**config.mk**
```make
export PLATFORM = asap7
export DESIGN_NAME = reg_write_arbiter
export DESIGN_NICKNAME = d
export VERILOG_FILES = /design/src/rtl/reg_write_arbiter.sv
export SDC_FILE = /design/constraint.sdc
export NUM_CORES = 1
export LEC_CHECK = 0
export BUFFER_PORTS_ARGS = -buffer_cell BUFx2_ASAP7_75t_R
export CORE_ASPECT_RATIO = 0.7
export CORE_MARGIN = 1.2
export CORE_UTILIZATION = 35
export CORNER = TC
export CTS_CLUSTER_SIZE = 24
export DETAILED_ROUTE_END_ITERATION = 10
export GPL_TIMING_DRIVEN = 0
export PLACE_DENSITY = 0.71
export SETUP_SLACK_MARGIN = 15.0
export SYNTH_ARGS = -nofsm -noshare
export SYNTH_HDL_FRONTEND = slang
export SYNTH_SLANG_ARGS = --single-unit
```
**constraint.sdc**
```tcl
# times in ps, capacitances in fF
create_clock -name CLK -period 210 [get_ports CLK]
set_input_delay 10.5 -clock CLK [delete_from_list [all_inputs] [get_ports CLK]]
set_output_delay 10.5 -clock CLK [all_outputs]
set_load 0.5 [all_outputs]
```
**src/rtl/reg_write_arbiter.sv**
```systemverilog
// Arbitrates several requesters onto the single write path of the register bank.
// Define ARB_FIXED_PRIORITY_EN for fixed lowest-index-wins priority; round-robin otherwise.
module reg_write_arbiter #(
    parameter int NUM_REQ  = 3,
    parameter int DATA_W   = 11,
    parameter int NUM_REGS = 8,
    parameter int ADDR_W   = 3
) (
    input  logic                      CLK,
    input  logic                      clear_n,
    input  logic [NUM_REQ-1:0]        req,
    input  logic [NUM_REQ*ADDR_W-1:0] req_addr,
    input  logic [NUM_REQ*DATA_W-1:0] req_data,
    input  logic                      clear_all,
    output logic [NUM_REQ-1:0]        gnt,
    output logic [DATA_W-1:0]         reg_in,
    output logic [NUM_REGS-1:0]       reg_enable,
    output logic [NUM_REGS-1:0]       reg_clear,
    output logic                      wr_err,
    output logic                      busy
);

    localparam int          PTR_W   = (NUM_REQ > 1) ? $clog2(NUM_REQ) : 1;
    localparam int unsigned NREQ_U  = NUM_REQ;
    localparam int unsigned NREGS_U = NUM_REGS;

    typedef enum logic [1:0] {
        IDLE  = 2'd0,
        WRITE = 2'd1,
        CLEAR = 2'd2
    } state_t;

    state_t state, state_nxt;

    logic                clr_pend, clr_pend_nxt;
    logic                found;
    logic [NUM_REQ-1:0]  win_oh;
    logic [ADDR_W-1:0]   win_addr;
    logic [DATA_W-1:0]   win_data;
    logic [NUM_REGS-1:0] en_dec;
    logic                addr_bad;
    logic                grant_evt;

    logic [NUM_REQ-1:0]  gnt_nxt;
    logic [DATA_W-1:0]   reg_in_nxt;
    logic [NUM_REGS-1:0] reg_enable_nxt;
    logic [NUM_REGS-1:0] reg_clear_nxt;
    logic                wr_err_nxt;

`ifndef ARB_FIXED_PRIORITY_EN
    logic [PTR_W-1:0]    last_ptr;
    logic [PTR_W-1:0]    win_idx;
`endif

    // Round-robin: first pass looks above the last winner, second pass wraps from 0.
    always_comb begin
        found    = 1'b0;
        win_oh   = '0;
        win_addr = '0;
        win_data = '0;
`ifndef ARB_FIXED_PRIORITY_EN
        win_idx  = '0;
        for (int unsigned i = 0; i < NREQ_U; i++) begin
            if (!found && req[i] && (i > 32'(last_ptr))) begin
                found     = 1'b1;
                win_oh[i] = 1'b1;
                win_idx   = PTR_W'(i);
                win_addr  = req_addr[i*ADDR_W +: ADDR_W];
                win_data  = req_data[i*DATA_W +: DATA_W];
            end
        end
`endif
        for (int unsigned i = 0; i < NREQ_U; i++) begin
            if (!found && req[i]) begin
                found     = 1'b1;
                win_oh[i] = 1'b1;
`ifndef ARB_FIXED_PRIORITY_EN
                win_idx   = PTR_W'(i);
`endif
                win_addr  = req_addr[i*ADDR_W +: ADDR_W];
                win_data  = req_data[i*DATA_W +: DATA_W];
            end
        end
    end

    always_comb begin
        en_dec = '0;
        for (int unsigned r = 0; r < NREGS_U; r++) begin
            en_dec[r] = (32'(win_addr) == r);
        end
        addr_bad = (32'(win_addr) >= NREGS_U);
    end

    always_comb begin
        state_nxt      = state;
        clr_pend_nxt   = clr_pend | clear_all;
        gnt_nxt        = '0;
        reg_in_nxt     = reg_in;
        reg_enable_nxt = '0;
        reg_clear_nxt  = '0;
        wr_err_nxt     = 1'b0;
        grant_evt      = 1'b0;
        case (state)
            IDLE: begin
                if (clr_pend || clear_all) begin
                    state_nxt     = CLEAR;
                    clr_pend_nxt  = 1'b0;
                    reg_clear_nxt = '1;
                end else if (found) begin
                    state_nxt      = WRITE;
                    grant_evt      = 1'b1;
                    gnt_nxt        = win_oh;
                    reg_in_nxt     = win_data;
                    reg_enable_nxt = addr_bad ? '0 : en_dec;
                    wr_err_nxt     = addr_bad;
                end
            end
            WRITE:   state_nxt = IDLE;
            CLEAR:   state_nxt = IDLE;
            default: state_nxt = IDLE;
        endcase
    end

    always_ff @(posedge CLK or negedge clear_n) begin
        if (!clear_n) begin
            state      <= IDLE;
            clr_pend   <= 1'b0;
            gnt        <= '0;
            reg_in     <= '0;
            reg_enable <= '0;
            reg_clear  <= '0;
            wr_err     <= 1'b0;
            busy       <= 1'b0;
        end else begin
            state      <= state_nxt;
            clr_pend   <= clr_pend_nxt;
            gnt        <= gnt_nxt;
            reg_in     <= reg_in_nxt;
            reg_enable <= reg_enable_nxt;
            reg_clear  <= reg_clear_nxt;
            wr_err     <= wr_err_nxt;
            busy       <= (state_nxt != IDLE);
        end
    end

`ifndef ARB_FIXED_PRIORITY_EN
    always_ff @(posedge CLK or negedge clear_n) begin
        if (!clear_n) begin
            last_ptr <= PTR_W'(NUM_REQ - 1);
        end else if (grant_evt) begin
            last_ptr <= win_idx;
        end
    end
`endif

endmodule

```
# ---- Yosys cells after proc, flatten, opt, wreduce, memory -nomap -nowiden
# Cells that the tools add are included.
# W data, S select, Z words.
dict set report classes {
  order_cmp 2
  eq_ne 7
  n_mux 40
  bitwise_logic 2
  n_reduce_logical 15
}
# op n
set op_table {}
lappend op_table {{$mux W11} 5}
lappend op_table {{$mux W8} 5}
lappend op_table {{$mux W3} 8}
lappend op_table {{$mux W1} 15}
lappend op_table {{$mux W2} 7}
lappend op_table {{$eq A3 B3 Y1 const B} 4}
lappend op_table {{$eq A3 B2 Y1 const B} 2}
lappend op_table {{$logic_and A1 B1 Y1} 6}
lappend op_table {{$logic_not A1 Y1} 4}
lappend op_table {{$eq A3 B1 Y1 const B} 1}
lappend op_table {{$logic_not A3 Y1} 1}
lappend op_table {{$reduce_and A3 Y1} 1}
lappend op_table {{$gt A1 B2 Y1 const A} 1}
lappend op_table {{$gt A2 B2 Y1 const A} 1}
lappend op_table {{$logic_not A2 Y1} 1}
lappend op_table {{$reduce_bool A2 Y1} 1}
lappend op_table {{$logic_or A1 B1 Y1} 1}
lappend op_table {{$not A1 Y1} 1}
lappend op_table {{$or A1 B1 Y1} 1}
dict set report word_totals {
  regBits 36
  inputBits 48
  out_inout_bits 32
  word_cells 74
}

# ---- Longest topological paths before layout
dict set report logic_depth {
  depth_word 20
  mapped_depth 7
  ltp_nobuf 6
}

# ---- Worst setup path before layout
# OpenSTA, ideal clock, no wires.
dict set report synth_path {
  path_type {register to register}
  from {register last_ptr[0]}
  to {register reg_enable[0]}
  setup_time_ps 22.7
  arrival_time_ps 216.3
  required_time_ps 187.3
  slack_ps -29.0
  stages_incl_launch_ff 6
  n_path_buf 1
  synth_period_minus_slack_ps 239.0
  cell_sequence {DFFASRHQNx1 AND2x2 OA21x2 BUFx2 AOI221x1 AND4x1}
}
dict set report synth_via {
  elab_chain_cells 20
  word_cells_on_any_way 26
  classes_between {2 x order compare; 13 x mux; 11 x reduce/logical}
}
# item line_no
set synth_rtl {}
lappend synth_rtl {{from (decl)} 51} ;# logic [PTR_W-1:0] last_ptr;
lappend synth_rtl {{from (signal assigned)} 149} ;# last_ptr <= PTR_W'(NUM_REQ - 1);
lappend synth_rtl {{from (signal assigned)} 151} ;# last_ptr <= win_idx;
lappend synth_rtl {{$gt A1 B2 Y1} 64} ;# if (!found && req[i] && (i > 32'(last_ptr))) begin
lappend synth_rtl {{$logic_and A1 B1 Y1} 64}
lappend synth_rtl {{$mux W1} 64}
lappend synth_rtl {{$logic_not A1 Y1} 64}
lappend synth_rtl {{$logic_and A1 B1 Y1 (2 in a row)} 64}
lappend synth_rtl {{$mux W1} 64}
lappend synth_rtl {{$logic_not A1 Y1} 74} ;# if (!found && req[i]) begin
lappend synth_rtl {{$logic_and A1 B1 Y1} 74}
lappend synth_rtl {{[4 not listed]} --}
lappend synth_rtl {{$logic_not A1 Y1} 74}
lappend synth_rtl {{$logic_and A1 B1 Y1} 74}
lappend synth_rtl {{$mux W3} 74}
lappend synth_rtl {{$logic_not A3 Y1} 89} ;# en_dec[r] = (32'(win_addr) == r);
lappend synth_rtl {{$mux W8 *} 109} ;# end else if (found) begin
lappend synth_rtl {{$mux W8 *} 105} ;# if (clr_pend || clear_all) begin
lappend synth_rtl {{$mux W8 *} 103} ;# case (state)
lappend synth_rtl {{net reg_enable_nxt[0]} 46} ;# logic [NUM_REGS-1:0] reg_enable_nxt;
lappend synth_rtl {{to (signal assigned)} 139} ;# reg_enable <= reg_enable_nxt;
lappend synth_rtl {{to (decl)} 17} ;# output logic [NUM_REGS-1:0] reg_enable,
# Mark *: on every way through the listed nets, which the timed path passes. The rest lies on a longest branch.
# A chain may end at the register's enable or synchronous reset.

# ---- Final worst setup path
dict set report layout_path {
  from {register last_ptr[0]}
  to {register reg_enable[5]}
}
dict set report layout_via {
  elab_chain_cells 20
  word_cells_on_any_way 26
  classes_between {2 x order compare; 1 x eq/ne; 13 x mux; 10 x reduce/logical}
}
# item line_no
set layout_rtl {}
lappend layout_rtl {{$gt A1 B2 Y1} 64}
lappend layout_rtl {{$logic_and A1 B1 Y1} 64}
lappend layout_rtl {{$mux W1} 64}
lappend layout_rtl {{$logic_not A1 Y1} 64}
lappend layout_rtl {{$logic_and A1 B1 Y1 (2 in a row)} 64}
lappend layout_rtl {{$mux W1} 64}
lappend layout_rtl {{$logic_not A1 Y1} 74}
lappend layout_rtl {{$logic_and A1 B1 Y1} 74}
lappend layout_rtl {{[4 not listed]} --}
lappend layout_rtl {{$logic_not A1 Y1} 74}
lappend layout_rtl {{$logic_and A1 B1 Y1} 74}
lappend layout_rtl {{$mux W3} 74}
lappend layout_rtl {{$eq A3 B3 Y1} 89}
lappend layout_rtl {{$mux W8 *} 109}
lappend layout_rtl {{$mux W8 *} 105}
lappend layout_rtl {{$mux W8 *} 103}
lappend layout_rtl {{net reg_enable_nxt[5]} 46}
# Marks and branches as above.

==> results.json <==
{
  "fin_ws_ps": -42.8,
  "peakVddDrop_mv": 5.56,
  "nets": 376,
  "cts_tree": "done",
  "dp_worst_setup_slack_ps": -37.1,
  "grt_pass1_wl_um": 945,
  "switching_share_pct": 35.3,
  "grt-busiest-layer": "M2",
  "cp-end-kind": "flop",
  "cts_sinks": 28,
  "rsz0062_at_grt": "yes",
  "netlist.area_leader.share_pct": 48.1,
  "portBuffers": 78,
  "fin_tns_setup_ps": -742,
  "yosys_warnings": 1,
  "tightest_slew_ps": 122,
  "htreeDepth": 1,
  "clockBufferDepth": 2,
  "grt_use_total_pct": 6.98,
  "grt_pass1_vias": 2136,
  "drt_iter0_markers": 56,
  "avgRoutedWirePerCell_um": 1.70,
  "vias": 2215,
  "clk_pin_slew_worst_paths_ps": 49,
  "setup-violations-final": 25,
  "cp_max_fo": 5,
  "clk_latency_ps": 52,
  "ys_types": 26,
  "status": "finished, violations left",
  "intPower_w": 0.000502,
  "root_buffer": "BUFx2",
  "crit_arrival_ps": 289,
  "report.final.slew_viol_count": 0,
  "rrSetupSlack_ps": -43,
  "cp-start-kind": "flop",
  "seq_area_frac_synth_pct": 48.1,
  "relSlewSlack_pct": 62.0,
  "syn2layout_area_growth_pct": 68.1,
  "p_comb_share_pct": 60.8,
  "min_path_type": "in2reg",
  "wl_m2_um": 205,
  "syn_area_um2": 22.1,
  "synth_area_leaders": "DFFASRHQNx1 48%, AO221x1 9.3%, INVx1 5.8%, AO32x1 5.3%, BUFx2 4.0%",
  "antennaDiodeCount": 0,
  "final_antenna_net_count": 0,
  "die_x_um": 11.9,
  "syn_inst": 146,
  "max_freq_mhz": 3960,
  "finalPower_w": 0.000775,
  "leakage_nw": 28.3,
  "drc": 0,
  "violations": "negative setup slack",
  "ys_seq_elements": 28,
  "required_ps": 247,
  "die_y_um": 9.04,
  "gp_congestion": 0.573,
  "use_m3_pct": 13.1,
  "dp_hpwl_um": 436,
  "max-cap-violations": 0,
  "p_seq_share_pct": 30.9,
  "grtUsagem2_pct": 15.0,
  "grt_max_degree": 28,
  "grt_use_m4_pct": 2.32,
  "fin_hold_ws_ps": 5.09,
  "numCtsBuffers": 3,
  "die-area_um2": 107,
  "synth_top_area_cell": "DFFASRHQNx1",
  "firstDrtPassIters": 3,
  "avgSynthCellArea_um2": 0.151,
  "avgViaCountPerCell": 5.91,
  "p_per_area_mw_per_mm2": 20900,
  "coreArea_um2": 60.9,
  "fillCellCount": 299,
  "start_util_pct": 36.2,
  "clock_skew_ps": 4.47,
  "drive_gt1_share_pct": 58.1,
  "wirelength_um": 637,
  "post-route-period-util_pct": 120,
  "ios": 80,
  "dr_wl_m3_um": 286,
  "grt-ovfl-total": 0,
  "switching_power_w": 0.000273,
  "hold_violations": 0,
  "wl_m4_um": 77,
  "fin_crit_ps": 253,
  "rows": 24,
  "critPathKind": "reg2reg",
  "clkPwrFrac_pct": 8.3
}
-- cell usage in the layout, fill, tap and decap left out, drive strengths merged --
master and count:
BUF 169, INV 31, DFFASRHQN 28, TIEHI 28
AO221 14, AO32 10, NOR2 9, AND4 8
AND2 7, AOI21 3, OA211 3, AOI221 3
AO21 3, NAND2 3, OA21 2, AO33 2
AND3 1, OR3 1, OR2 1, TIELO 1
-- power by group through the flow --
stage,Sequential (W),Clock [W],Combinational (W)
final,0.000239,0.0000645,0.000471
after global routing,0.000243,0.0000718,0.000493
after CTS,0.000239,0.0000667,0.000436
after floorplan,0.000239,0,0.000258
after global placement,0.000243,0,0.000366
after detailed placement,0.000244,0,0.000368
-- area by class of cell --
type,instances,area [µm²],area share (%)
timing repair buffer,150,11.6,31.4
inverter,30,1.37,3.70
clock buffer,3,0.219,0.590
tap,48,1.40,3.78
clock inverter,1,0.0729,0.197
multi-input combinational,70,8.57,23.1
sequential,28,10.6,28.6
tie,29,1.27,3.42
buffer,16,1.92,5.19
-- flip-flops by register name, summed over array words and instances (netlist names) --
register and count:
clr_pend 1, busy 1, state 2, gnt 3, last_ptr 2, reg_enable 8
reg_in 11
-- cell families (layout without fill, tap and decap cells) --
group	Yosys count	in the layout	synth area share [%]
compound gates	40	40	23.9
other cells	2	29	0.397
buf+inv	46	200	13.5
flops	28	28	48.1
simple gates	30	30	14.0
-- routing by layer --
layer	up-vias	part of all wire, %
M6	0	0
M3	173	45
M2	1126	32
M1	843	-
M5	0	11
M4	73	12
M7	-	0
-- worst max-delay path, stage by stage, from the launching register on --
cell and delay, ps:
DFFASRHQNx1 81, BUFx3 28, AOI21x1 17, OA21x2 33
AO221x1 41, AND4x1 35
-- synthesized netlist by cell type --
cell          n
AND2x2        4
AND2x4        3
AND3x4        1
AND4x1        8
AO21x1        3
AO221x1      14
AO32x1       10
AO33x2        2
AOI21x1       3
AOI221x1      3
BUFx12f       2
BUFx2        12
BUFx3         1
BUFx6f        1
DFFASRHQNx1  28
INVx1        29
INVx4         1
NAND2x1       2
NAND2x2       1
NOR2x1        9
OA211x2       3
OA21x2        2
OR2x2         1
OR3x1         1
TIEHIx1       1
TIELOx1       1
-- worst paths after layout --
kind / from / endpoint / cells past startpoint
worst max-delay path: last_ptr[0] / reg_enable[5] / 5
worst min-delay path: req_data[2] / reg_in[2] / 4
worst max register to register: last_ptr[0] / reg_enable[5] / 5
worst min register to register: clr_pend / clr_pend / 1
max in group asynchronous: clear_n / state[0] / 6
min in group asynchronous: clear_n / last_ptr[1] / 6
-- metrics by stage --
stage / util, % / instance area [µm²] / std cells
detailed placement: 50.0 / 30.5 / 299
floorplan: - / 23.4 / 173
global placement: 50.0 / 30.5 / 299
finish: 60.9 / 37.1 / 375
CTS: 59.3 / 36.1 / 369
global route: 60.9 / 37.1 / 375
-- repair_timing --
item | in CTS | in global routing
gates resized for setup | 19 | 8
cloned | 1 | 1
setup endpoints to repair | 34 | 34
endpoints found under the hold margin | 50 | 0
hold buffers | 58 | 0
setup buffers | 7 | 5
pin swaps | 7 | 8
No activity file was read; power rests on OpenSTA's default activity.
